<file path="src/rtl/selftest_pkg.sv">
// selftest_pkg: shared state encoding and default sizing for the self-test sequencer
package selftest_pkg;
    typedef enum logic [2:0] {IDLE, LAUNCH, WAIT, RECORD, FINISH} selftest_state_t;
    localparam int DEF_NUM_TESTS = 10;
    localparam int DEF_TIMEOUT_CYCLES = 2048;
endpackage

</file>
<file path="src/rtl/selftest_timer.sv">
// selftest_timer: saturating per-test timeout counter with clear/enable and expire flag
module selftest_timer #(
    parameter int CNT_W = 12,
    parameter int TIMEOUT_CYCLES = 2048
) (
    input  logic clk,
    input  logic reset,
    input  logic clear,
    input  logic enable,
    output logic expired
);
    logic [CNT_W-1:0] count;
    assign expired = count == CNT_W'(TIMEOUT_CYCLES - 1);
    // count WAIT cycles, holding at the expire value so it never wraps
    always_ff @(posedge clk or posedge reset)
        if (reset) count <= '0;
        else if (clear) count <= '0;
        else if (enable && !expired) count <= count + 1'b1;
endmodule

</file>
<file path="src/rtl/selftest_sequencer.sv">
// selftest_sequencer: launches component self-tests in order with timeouts; SELFTEST_MASK_EN adds test_mask to skip tests
module selftest_sequencer
    import selftest_pkg::*;
#(
    parameter int NUM_TESTS = DEF_NUM_TESTS,
    parameter int TIMEOUT_CYCLES = DEF_TIMEOUT_CYCLES,
    parameter int CNT_W = 12
) (
    input  logic clk,
    input  logic reset,
    input  logic start,
`ifdef SELFTEST_MASK_EN
    input  logic [NUM_TESTS-1:0] test_mask,
`endif
    output logic [NUM_TESTS-1:0] test_start,
    input  logic [NUM_TESTS-1:0] test_done,
    input  logic [NUM_TESTS-1:0] test_pass,
    output logic busy,
    output logic done,
    output logic [NUM_TESTS-1:0] result,
    output logic [NUM_TESTS-1:0] timed_out,
    output logic [$clog2(NUM_TESTS)-1:0] current_test,
    output logic all_passed
);
    localparam int IW = $clog2(NUM_TESTS);
    selftest_state_t state, state_n;
    logic [NUM_TESTS-1:0] skip;
    logic [IW-1:0] first_idx, next_idx, idx_n;
    logic first_found, next_found, go, cur_done, cur_pass, expired;
`ifdef SELFTEST_MASK_EN
    assign skip = test_mask;
`else
    assign skip = '0;
`endif
    assign go = (state == IDLE || state == FINISH) && start;
    assign cur_done = test_done[current_test];
    assign cur_pass = test_pass[current_test];
    assign idx_n = state == RECORD ? next_idx : first_idx;
    assign all_passed = done & (&result);
    selftest_timer #(.CNT_W(CNT_W), .TIMEOUT_CYCLES(TIMEOUT_CYCLES)) u_timer (
        .clk(clk),
        .reset(reset),
        .clear(go || state == LAUNCH),
        .enable(state == WAIT),
        .expired(expired)
    );
    // lowest unskipped test overall and lowest unskipped test after the current one
    always_comb begin
        first_found = 1'b0;
        first_idx = '0;
        next_found = 1'b0;
        next_idx = '0;
        for (int i = NUM_TESTS - 1; i >= 0; i--) begin
            if (!skip[i]) begin
                first_found = 1'b1;
                first_idx = IW'(i);
            end
            if (!skip[i] && IW'(i) > current_test) begin
                next_found = 1'b1;
                next_idx = IW'(i);
            end
        end
    end
    // next-state decode; a run with every test skipped passes through RECORD straight to FINISH
    always_comb begin
        state_n = state;
        case (state)
            IDLE, FINISH: if (start) state_n = first_found ? LAUNCH : RECORD;
            LAUNCH: state_n = WAIT;
            WAIT: if (cur_done || expired) state_n = RECORD;
            RECORD: state_n = next_found ? LAUNCH : FINISH;
            default: state_n = IDLE;
        endcase
    end
    // state, registered status outputs and per-test result vectors; done beats timeout in WAIT
    always_ff @(posedge clk or posedge reset)
        if (reset) begin
            state <= IDLE;
            test_start <= '0;
            busy <= 1'b0;
            done <= 1'b0;
            result <= '0;
            timed_out <= '0;
            current_test <= '0;
        end else begin
            state <= state_n;
            busy <= state_n inside {LAUNCH, WAIT, RECORD};
            done <= state_n == FINISH;
            test_start <= state_n == LAUNCH ? NUM_TESTS'(1) << idx_n : '0;
            if (go) begin
                result <= skip;
                timed_out <= '0;
                current_test <= first_idx;
            end
            if (state == WAIT && cur_done) result[current_test] <= cur_pass;
            else if (state == WAIT && expired) begin
                result[current_test] <= 1'b0;
                timed_out[current_test] <= 1'b1;
            end
            if (state == RECORD && next_found) current_test <= next_idx;
        end
endmodule

</file>
<file path="config.mk">
export PLATFORM = ihp-sg13g2
export DESIGN_NAME = selftest_sequencer
export DESIGN_NICKNAME = d
export VERILOG_FILES = /design/src/rtl/selftest_pkg.sv /design/src/rtl/selftest_timer.sv /design/src/rtl/selftest_sequencer.sv
export SDC_FILE = /design/constraint.sdc
export NUM_CORES = 1
export LEC_CHECK = 0
export BUFFER_PORTS_ARGS = -buffer_cell sg13g2_buf_2
export CORE_ASPECT_RATIO = 0.7
export CORE_MARGIN = 22
export CORE_UTILIZATION = 50
export CTS_BUF_LIST = sg13g2_buf_2 sg13g2_buf_4 sg13g2_buf_8
export DETAILED_ROUTE_END_ITERATION = 16
export GPL_ROUTABILITY_DRIVEN = 0
export GPL_TIMING_DRIVEN = 0
export PLACE_DENSITY = 0.75
export SYNTH_ARGS = -nofsm -noshare
export SYNTH_HDL_FRONTEND = slang
export SYNTH_HIERARCHICAL = 1
export SYNTH_SLANG_ARGS = --single-unit
</file>
<file path="constraint.sdc">
create_clock -name clk -period 2.1 [get_ports clk]
set_input_delay 0 -clock clk [delete_from_list [all_inputs] [get_ports clk]]
set_output_delay 0 -clock clk [all_outputs]
set_load 0.02 [all_outputs]
</file>
==> impl_metrics.env, run 1 <==
export IMPL_post_synth_top_area_cell="dfrbpq_1"
export IMPL_period_share_pct=82.2
export IMPL_drt_pass1_iterations=4
export IMPL_tightest_slew_ps=417
export IMPL_grt_pass1_vias=2532
export IMPL_ys_flop_type="dfrbpq_1"
export IMPL_drc=0
export IMPL_fillCellCount=485
export IMPL_fin_worst_skew_ps=8.19
export IMPL_grt_max_degree=9
export IMPL_num_rows=21
export IMPL_cts_resized=0
export IMPL_cts_tree="done"
export IMPL_nWellTaps=0
export IMPL_synth_top_area_share_pct=51.0
export IMPL_fin_ws_ps=373
export IMPL_synthTopCellsByArea="dfrbpq_1 (51%), o21ai_1 (5.9%), nand4_1 (4.3%)"
export IMPL_die_y_um=126
export IMPL_multi_input_area_um2=2110
export IMPL_crit_fanout=8
export IMPL_n_antenna_cell=0
export IMPL_area_delta_synth_final_pct=17.9
export IMPL_syn_nets=310
export IMPL_worst_endpoint_arrival_ps=1840
export IMPL_ir_drop_v=0.00473
export IMPL_maxSlewViolCount=0
export IMPL_cts_sinks=50
export IMPL_synth_cells=287
export IMPL_yosysWarnings=4
export IMPL_cts_post_setup_buffers_inserted=0
export IMPL_avgSynthCellArea_um2=16.7
export IMPL_syn_area_um2=4810
export IMPL_clk_pin_slew_worst_paths_ps=50
export IMPL_rr_startpoint="done"
export IMPL_max_clock_path_buffers=2
export IMPL_ant_nets=0
export IMPL_fmax_ghz=0.579
export IMPL_grt_overflow=0
export IMPL_io_buffers=59
export IMPL_leakagePower_nw=254
export IMPL_synth_distinct_cells=32
export IMPL_first_iter_violations=81
export IMPL_rsz0062_at_grt="false"
export IMPL_die_area_um2=20300
export IMPL_ctsHtreeMaxLevel=3
export IMPL_grt_util_all_layers_pct=7.25
export IMPL_avgRoutedWirePerCell_um=28.6
export IMPL_metal3RoutedLength_mm=5.79
export IMPL_num_io_pins=60
export IMPL_setup_violations=0
export IMPL_hold_viol_final=0
export IMPL_drive_gt1_share_pct=20.4
export IMPL_startpoint_type="flop"
export IMPL_relSlewSlack_pct=83.4
export IMPL_worst_setup_path_end_kind="flop"
export IMPL_hold_path_class="primary input to async pin"
export IMPL_maxUsedRoutingLayer="Metal5"
export IMPL_r2r_slack_ps=370
export IMPL_path_class="flop to flop"
export IMPL_synth_seq_cells=50
export IMPL_drt_wl_total_mm=10.9
export IMPL_r2r_end="u_timer/count[10]"
export IMPL_coreArea_um2=9260
export IMPL_status="complete, no violations"
export IMPL_layout_nets=401
export IMPL_rr_worst_depth=7
export IMPL_pwr_density_cell_nw_per_um2=514
export IMPL_numCtsBuffers=9
export IMPL_seq_area_frac_synth_pct=51.0
export IMPL_period_needed_ps=1730
export IMPL_regArea_um2=2450
export IMPL_final_util_pct=61.2
export IMPL_wl_metal2_mm=4.88
export IMPL_grt_pass1_wl_mm=16.3
export IMPL_fin_tns_setup_ps=0
export IMPL_vias=2468
export IMPL_drv_cap=0
export IMPL_fp_dieW_um=161
export IMPL_dp_hpwl_mm=8.85
export IMPL_start_util_pct=51.9
export IMPL_synth_most_common_cell="dfrbpq_1"
export IMPL_antenna_found_initial=0
export IMPL_cp_required_ps=2220
export IMPL_drv_fanout=0
export IMPL_dp_worst_setup_slack_ps=407
export IMPL_routed_via_density=6.46
export IMPL_clk_latency_ps=240
export IMPL_synthTopCellsByCount="dfrbpq_1 (50), o21ai_1 (31), nand2_1 (28)"
export IMPL_root_buffer="buf_4"
export IMPL_metal4_length_um=220
-- area by class of cell --
cell class                 count  share of cell area, %
inverter                      14                   1.38
sequential                    50                   43.2
multi-input combinational    209                   37.3
buffer                        14                   2.91
clock inverter                 6                  0.576
timing repair buffer          80                   12.3
clock buffer                   9                   2.31
-- state kept, by name, summed over array words and instances (netlist names) --
signal         count
u_timer/count     12
result            10
test_start        10
timed_out         10
current_test       4
state              2
busy               1
done               1
-- how the worst max path moves through the flow --
stage	startpoint	to	slack, ps	cells past startpoint
2_1_floorplan	done	u_timer/count[8]	580	6
3_3_place_gp	done	u_timer/count[9]	390	6
3_5_place_dp	state[0]	u_timer/count[10]	410	8
4_1_cts	state[0]	u_timer/count[9]	380	8
5_1_grt	state[0]	u_timer/count[10]	240	8
6_report	done	u_timer/count[10]	370	7
-- routing by layer --
layer / global-route usage [%] / vias to the layer above
Metal2: 15.3 / 1148
Metal1: - / 1257
Metal4: 0 / 6
Metal5: 0 / -
Metal3: 13.8 / 57
-- cells by family (layout without fill, tap and decap cells) --
family	after synthesis	after routing	share of synthesized area (%)
buffers and inverters	28	123	5.06
XOR/XNOR	1	1	0.302
AND/OR/NAND/NOR	148	148	28.9
AO/OA/AOI/OAI	51	51	10.2
multiplexers	9	9	4.64
flip-flops	50	50	51.0
-- worst max-delay path: stages (launching register included) --
cell	delay (ps)
dfrbpq_1	250
nand2b_1	230
nor2_1	150
buf_1	190
nand4_1	290
nor4_1	280
and3_1	190
nor3_1	30
-- metrics by stage --
| stage | total power [W] | cells | cell area [um^2] | hold slack, ps |
|---|---|---|---|---|
| 4_1_cts | 0.00290 | 382 | 5670 | 143 |
| 6_report | 0.00291 | 382 | 5670 | 154 |
| 3_3_place_gp | 0.00246 | 346 | 5340 | 220 |
| 5_1_grt | 0.00303 | 382 | 5670 | 152 |
| 3_5_place_dp | 0.00253 | 366 | 5490 | 218 |
| 2_1_floorplan | 0.00220 | 287 | 4810 | 128 |
-- power by group --
part           total [W]  internal (W)  switching [W]
registers        0.00154       0.00147      0.0000692
logic           0.000994      0.000375       0.000619
clock network   0.000377      0.000167       0.000210
total            0.00291       0.00202       0.000898
-- what timing repair did --
action / CTS / global route
setup endpoints to repair: 0 / 0
hold buffers: 1 / 0
endpoints found under the hold margin: 1 / 0
-- layout by cell type (no fill, tap or decap), drive strengths merged --
| cell type | count |
|---|---|
| mux4 | 3 |
| a22oi | 1 |
| nand2 | 28 |
| nor2 | 19 |
| dlygate4sd3 | 1 |
| o21ai | 31 |
| nand3b | 2 |
| a221oi | 1 |
| inv | 20 |
| and4 | 5 |
| nor2b | 8 |
| a21o | 5 |
| or3 | 1 |
| a21oi | 13 |
| and3 | 4 |
| or2 | 3 |
| nand2b | 13 |
| nand4 | 19 |
| buf | 102 |
| nor3 | 13 |
| and2 | 7 |
| or4 | 2 |
| nand3 | 14 |
| mux2 | 6 |
| dfrbpq | 50 |
| xnor2 | 1 |
| nor4 | 10 |
No activity file was read; power rests on OpenSTA's default activity.
==> inputs of run 2 (changes only) <==
--- a/config.mk
+++ b/config.mk
@@ -5,6 +5,7 @@
 export SDC_FILE = /design/constraint.sdc
 export NUM_CORES = 1
 export LEC_CHECK = 0
+export ABC_AREA = 1
 export BUFFER_PORTS_ARGS = -buffer_cell sg13g2_buf_2
 export CORE_ASPECT_RATIO = 0.7
 export CORE_MARGIN = 22
==> constraint.sdc (replaced) <==
create_clock -name clk -period 1.65 [get_ports clk]
set_input_delay 0 -clock clk [delete_from_list [all_inputs] [get_ports clk]]
set_output_delay 0 -clock clk [all_outputs]
set_load 0.02 [all_outputs]
==> run 2 against run 1 <==
- via count rose by 5.7%
- register-to-register slack got worse by 290 ps
- clock-buffer cell count did not move
- non-clock buffer count rose by 20
==> impl_metrics.env, run 2 <==
export IMPL_status="complete, no violations"
export IMPL_io_buffers=59
export IMPL_fin_ws_ps=87.5
export IMPL_grt_pass1_wl_mm=16.5
export IMPL_maxSlewViolCount=0
export IMPL_cpLargestDelayFamily="buffers and inverters"
export IMPL_cp_required_ps=1770
export IMPL_max_clock_path_buffers=2
export IMPL_pwr_density_cell_nw_per_um2=621
export IMPL_fmax_ghz=0.640
export IMPL_n_antenna_cell=0
export IMPL_seq_area_frac_synth_pct=50.0
export IMPL_synthTopCellsByCount="nand2_1 (79), dfrbpq_1 (50), inv_1 (43)"
export IMPL_period_needed_ps=1560
export IMPL_layout_nets=484
export IMPL_period_share_pct=94.7
export IMPL_fp_dieW_um=162
export IMPL_synthTopCellsByArea="dfrbpq_1 (50%), nand2_1 (12%), nand3_1 (6.8%)"
export IMPL_syn_nets=369
export IMPL_worstPathBufferInverterCount=10
export IMPL_synth_top_area_share_pct=50.0
export IMPL_p_clk_share_pct=12.8
export IMPL_yosysWarnings=4
export IMPL_final_cells=465
export IMPL_num_io_pins=60
export IMPL_drt_pass1_iterations=4
export IMPL_ys_flop_type="dfrbpq_1"
export IMPL_rr_startpoint="u_timer/count[0]"
export IMPL_grt_pass1_vias=2692
export IMPL_coreArea_um2=9370
export IMPL_intPower_w=0.00256
export IMPL_post_synth_top_area_cell="dfrbpq_1"
export IMPL_ctsHtreeMaxLevel=3
export IMPL_die_area_um2=20600
export IMPL_synth_most_common_cell="nand2_1"
export IMPL_drive_gt1_share_pct=24.3
export IMPL_fin_area_um2=6010
export IMPL_grt_max_degree=9
export IMPL_grt_util_all_layers_pct=7.11
export IMPL_worst_setup_path_end_kind="flop"
export IMPL_power_net_switching_w=0.00117
export IMPL_rsz0062_at_grt="true"
export IMPL_top_register="u_timer/count"
export IMPL_drv_fanout=0
export IMPL_avgRoutedWirePerCell_um=23.4
export IMPL_setup_violations=0
export IMPL_synth_seq_cells=50
export IMPL_avgSynthCellArea_um2=14.2
export IMPL_num_rows=21
export IMPL_p_comb_share_pct=34.8
export IMPL_power_share_sequential_pct=52.4
export IMPL_dp_hpwl_mm=8.27
export IMPL_antenna_found_initial=0
export IMPL_drc=0
export IMPL_drv_cap=0
export IMPL_cts_tree="done"
export IMPL_dpl_cell_area_um2=5600
export IMPL_vias=2608
export IMPL_dpl_cell_count=428
export IMPL_path_class="primary input to flop"
export IMPL_startpoint_type="primary input"
export IMPL_grt_overflow=0
export IMPL_switching_share_pct=31.4
export IMPL_ir_drop_v=0.0151
export IMPL_area_delta_synth_final_pct=22.6
export IMPL_routed_via_density=5.61
export IMPL_hold_viol_final=0
export IMPL_root_buffer="buf_4"
export IMPL_numCtsBuffers=9
export IMPL_crit_chain="dlygate4sd3_1 > buf_2 > inv_1 > nor3_2 > inv_1 > buf_1 > buf_2 > nand2_1 > buf_1 > buf_2 > inv_2 > nand2_2 > buf_1 > nand2_1 > nand2_1"
export IMPL_rr_worst_depth=12
export IMPL_synth_distinct_cells=24
export IMPL_final_common_cell="nand2_1"
export IMPL_cp_slowest_stage_delay_ps=350
export IMPL_relSlewSlack_pct=89.8
export IMPL_r2r_slack_ps=90
export IMPL_tightest_slew_ps=257
export IMPL_critPathSlowestCell="dlygate4sd3_1"
export IMPL_start_util_pct=52.3
export IMPL_worst_endpoint_arrival_ps=1680
export IMPL_syn_area_um2=4900
export IMPL_layout_common_cells="nand2_1 (75), buf_2 (69), inv_1 (49)"
export IMPL_fin_worst_skew_ps=5.54
export IMPL_power_w=0.00373
export IMPL_cts_sinks=50
export IMPL_hold_path_class="primary input to async pin"
export IMPL_r2r_end="u_timer/count[8]"
export IMPL_largest_register_ffs=12
export IMPL_crit_fanout=8
export IMPL_fillCellCount=494
export IMPL_leakagePower_nw=241
export IMPL_ant_nets=0
export IMPL_clk_latency_ps=230
export IMPL_clk_pin_slew_worst_paths_ps=50
export IMPL_nWellTaps=0
export IMPL_synth_cells=346
export IMPL_die_y_um=127
export IMPL_dp_worst_setup_slack_ps=-228
export IMPL_drt_wl_total_mm=10.9
export IMPL_first_iter_violations=116
-- run 2: metal layers --
metal	track usage (%)	wire, um
Metal2	16.0	5310
Metal3	12.8	5300
Metal4	0	262
Metal5	0	5
-- run 2: cells by family after synthesis --
kind of cell	after synthesis	share of synthesized area, %
simple gates	211	36.2
buf+inv	56	8.14
flops	50	50.0
compound gates	29	5.73
-- run 2: metrics by stage --
stage	hold WS, ps	setup TNS (ps)	util (%)
6_report	137	0	64.1
5_1_grt	138	-319	64.1
4_1_cts	123	-8.76	62.7
3_5_place_dp	230	-3780	59.8
3_3_place_gp	223	-1480	58.0
2_1_floorplan	131	0	-
-- run 2: worst max path at each step --
stage | start | endpoint | slack, ps | cells after the start
detailed placement | u_timer/count[0] | result[7] | -230 | 12
floorplan | u_timer/count[0] | result[8] | 210 | 11
global placement | u_timer/count[0] | result[9] | -100 | 11
global route | u_timer/count[0] | u_timer/count[8] | -40 | 12
CTS | u_timer/count[1] | timed_out[8] | -9 | 11
finish | start | u_timer/count[8] | 90 | 15
-- run 2: layout make-up --
class                           instances  area (um^2)  area share (%)
Buffer                                 10          140            2.32
Multi-Input combinational cell        240         2100            34.9
Clock buffer                            9          131            2.17
Clock inverter                          6         32.7           0.543
Timing Repair Buffer                  104          894            14.9
Sequential cell                        50         2450            40.9
Inverter                               46          259            4.32
-- run 2: power groups by stage --
stage / registers, W / logic (W) / clock network, W
CTS: 0.00195 / 0.00124 / 0.000490
global placement: 0.00197 / 0.00112 / 0
detailed placement: 0.00197 / 0.00123 / 0
finish: 0.00196 / 0.00130 / 0.000478
global route: 0.00196 / 0.00143 / 0.000534
floorplan: 0.00202 / 0.000756 / 0
-- run 2: worst register-to-register path, stage by stage, from the launching register on --
cell	delay, ps
dfrbpq_2	210
nand2_2	80
nor3_2	130
nand4_1	130
buf_1	110
nor3_2	110
nand4_1	150
buf_1	120
nand2_2	60
nand2_2	60
buf_1	160
nand2_1	80
nand2_1	50
-- run 2: timing repair --
| item | in CTS | in global routing |
|---|---|---|
| endpoints found under the hold margin | 1 | 0 |
| setup endpoints to repair | 25 | 30 |
| gates resized for setup | 5 | 16 |
| gates cloned | 0 | 0 |
| hold buffers | 1 | 0 |
| pin swaps | 3 | 9 |
| setup buffers | 9 | 13 |
==> inputs of run 3 (changes only) <==
--- a/config.mk
+++ b/config.mk
@@ -17,5 +17,4 @@
 export PLACE_DENSITY = 0.75
 export SYNTH_ARGS = -nofsm -noshare
 export SYNTH_HDL_FRONTEND = slang
-export SYNTH_HIERARCHICAL = 1
 export SYNTH_SLANG_ARGS = --single-unit
==> run 3 against run 2 <==
- synthesized area fell by 1.1%
- clock power rose by 3%
- sequential power about the same
- cell count is 0.22% higher
- via count grew 2.1%
- setup slack got worse by 0.62 ps
- largest cell class unchanged
==> impl_metrics.env, run 3 <==
export IMPL_cts_sinks=50
export IMPL_avgRoutedWirePerCell_um=24.2
export IMPL_nWellTaps=0
export IMPL_setup_violations=0
export IMPL_fin_tns_setup_ps=0
export IMPL_clk_latency_ps=240
export IMPL_period_needed_ps=1560
export IMPL_use_metal2_pct=17.3
export IMPL_area_delta_synth_final_pct=23.9
export IMPL_grt_pass1_vias=2699
export IMPL_io_buffers=59
export IMPL_crit_start="current_test[1]"
export IMPL_coreArea_um2=9340
export IMPL_worst_setup_path_end_kind="flop"
export IMPL_rsz0062_at_grt="true"
export IMPL_ctsHtreeMaxLevel=3
export IMPL_clk_pin_slew_worst_paths_ps=50
export IMPL_synth_top_area_share_pct=50.5
export IMPL_status="complete, no violations"
export IMPL_path_class="flop to flop"
export IMPL_final_util_pct=64.4
export IMPL_pwr_density_cell_nw_per_um2=590
export IMPL_drt_pass1_iterations=4
export IMPL_synth_distinct_cells=19
export IMPL_layout_nets=485
export IMPL_die_area_um2=20400
export IMPL_cts_tree="done"
export IMPL_hold_viol_final=0
export IMPL_grt_overflow=0
export IMPL_synth_most_common_cell="nand2_1"
export IMPL_rr_startpoint="current_test[1]"
export IMPL_antenna_found_initial=0
export IMPL_synthXorXnorAreaFrac_pct=0
export IMPL_metal3_usage_pct=13.4
export IMPL_metal4_length_um=196
export IMPL_dp_worst_setup_slack_ps=-153
export IMPL_r2r_end="result[6]"
export IMPL_metal3RoutedLength_mm=5.60
export IMPL_layout_common_cells="nand2_1 (75), buf_2 (64), nand3_1 (52)"
export IMPL_hold_path_class="primary input to async pin"
export IMPL_fmax_ghz=0.640
export IMPL_yosysWarnings=1
export IMPL_drc=0
export IMPL_worst_endpoint_arrival_ps=1680
export IMPL_drv_fanout=0
export IMPL_grt_use_metal4_pct=0
export IMPL_drive_gt1_share_pct=21.7
export IMPL_r2r_slack_ps=90
export IMPL_synth_compound_area_share_pct=3.33
export IMPL_fin_area_um2=6010
export IMPL_fp_dieW_um=162
export IMPL_synth_cells=348
export IMPL_routed_via_density=5.72
export IMPL_cp_required_ps=1770
export IMPL_seq_area_frac_synth_pct=50.5
export IMPL_fin_ws_ps=86.9
export IMPL_tightest_slew_ps=252
export IMPL_syn_area_um2=4850
export IMPL_synthTopCellsByCount="nand2_1 (79), nand3_1 (52), dfrbpq_1 (50)"
export IMPL_synth_mux_area_share_pct=0
export IMPL_dpl_cell_area_um2=5540
export IMPL_start_util_pct=51.9
export IMPL_dp_hpwl_mm=8.49
export IMPL_largest_register_ffs=12
export IMPL_ys_flop_type="dfrbpq_1"
export IMPL_num_io_pins=60
export IMPL_ant_nets=0
export IMPL_leakagePower_nw=231
export IMPL_root_buffer="buf_4"
export IMPL_ir_drop_v=0.00861
export IMPL_post_synth_top_area_cell="dfrbpq_1"
export IMPL_first_iter_violations=110
export IMPL_syn_nets=371
export IMPL_drt_wl_total_mm=11.3
export IMPL_n_antenna_cell=0
export IMPL_avgSynthCellArea_um2=13.9
export IMPL_grt_util_all_layers_pct=7.57
export IMPL_synth_seq_cells=50
export IMPL_synth_comb_area_leader="simple AND/OR/NAND/NOR gates"
export IMPL_numCtsBuffers=9
export IMPL_synthTopCellsByArea="dfrbpq_1 (51%), nand2_1 (12%), nand3_1 (9.7%)"
export IMPL_final_common_cell="nand2_1"
export IMPL_crit_fanout=8
export IMPL_wl_metal2_mm=5.50
export IMPL_grt_busiest_layer="Metal2"
export IMPL_fin_worst_skew_ps=7.81
export IMPL_rr_worst_depth=13
export IMPL_vias=2664
export IMPL_startpoint_type="flop"
export IMPL_max_clock_path_buffers=2
export IMPL_top_register="u_timer.count"
export IMPL_num_rows=21
export IMPL_grt_pass1_wl_mm=17.3
export IMPL_period_share_pct=94.7
export IMPL_die_y_um=126
export IMPL_timing_hold_ws_ps=143
export IMPL_synthSimpleGateAreaFrac_pct=39.5
export IMPL_maxSlewViolCount=0
export IMPL_relSlewSlack_pct=90.0
export IMPL_grt_max_degree=9
export IMPL_drv_cap=0
## run 3: cell types whose count changed in the layout (fill, tap and decap cells not counted), moves of 7 or more
| cell | delta |
|---|---|
| buf_1 | +8 |
| nand2_2 | -7 |
| nor2_1 | -10 |
| nand2b_1 | +8 |
| nand3_1 | +15 |
| nand4_1 | +7 |
| o21ai_1 | -11 |
## run 3: critical path, cell delays in order, from the launching register on
cell	delay [ps]
dfrbpq_2	230
inv_1	90
nand2_2	90
nor3_2	160
nand2_1	90
nand3_1	50
nor2_1	40
nand2b_1	70
buf_1	130
buf_1	190
nand3_1	120
nand2_1	60
nand2_1	60
nor2b_1	80
## run 3: per-stage QoR
step / power, W / instances
detailed placement: 0.00294 / 429
global route: 0.00371 / 466
finish: 0.00354 / 466
global placement: 0.00285 / 407
floorplan: 0.00256 / 348
CTS: 0.00346 / 455
## run 3: area by class of cell
class                      instances  area, um^2
sequential                        50        2460
fill                             510        3330
buffer                            12        92.5
clock buffer                       9         131
timing repair buffer             104         931
inverter                          41         227
clock inverter                     6        32.7
multi-input combinational        244        2140
## run 3: kinds of logic (layout without fill, tap and decap cells)
kind of cell / Yosys count / after routing
AOI/OAI and AO/OA: 16 / 16
buffers and inverters: 54 / 172
DFF: 50 / 50
and+or+nand+nor: 228 / 228
## run 3: repair_timing
item,in CTS,in global routing
hold endpoints to repair,1,0
setup endpoints to repair,24,24
pin swaps,8,11
setup buffers,10,12
gates resized for setup,11,24
hold buffers,1,0
## run 3: how the worst max path moves through the flow
stage	end	slack [ps]	cells past startpoint
detailed placement	result[6]	-150	14
global route	result[6]	-50	14
CTS	result[6]	7	14
finish	result[6]	90	13
floorplan	result[9]	280	13
global placement	result[6]	20	12
## run 3: metal layers
metal | part of all wire (%) | vias to the layer above
Metal1 | - | 1409
Metal2 | 49 | 1212
Metal3 | 50 | 43
Metal4 | 1.7 | 0
Metal5 | 0 | -
## run 3: where the power goes
part	switching, W	internal (W)	total (W)
sequential	0.0000800	0.00185	0.00193
combinational	0.000743	0.000376	0.00112
clock	0.000281	0.000212	0.000493
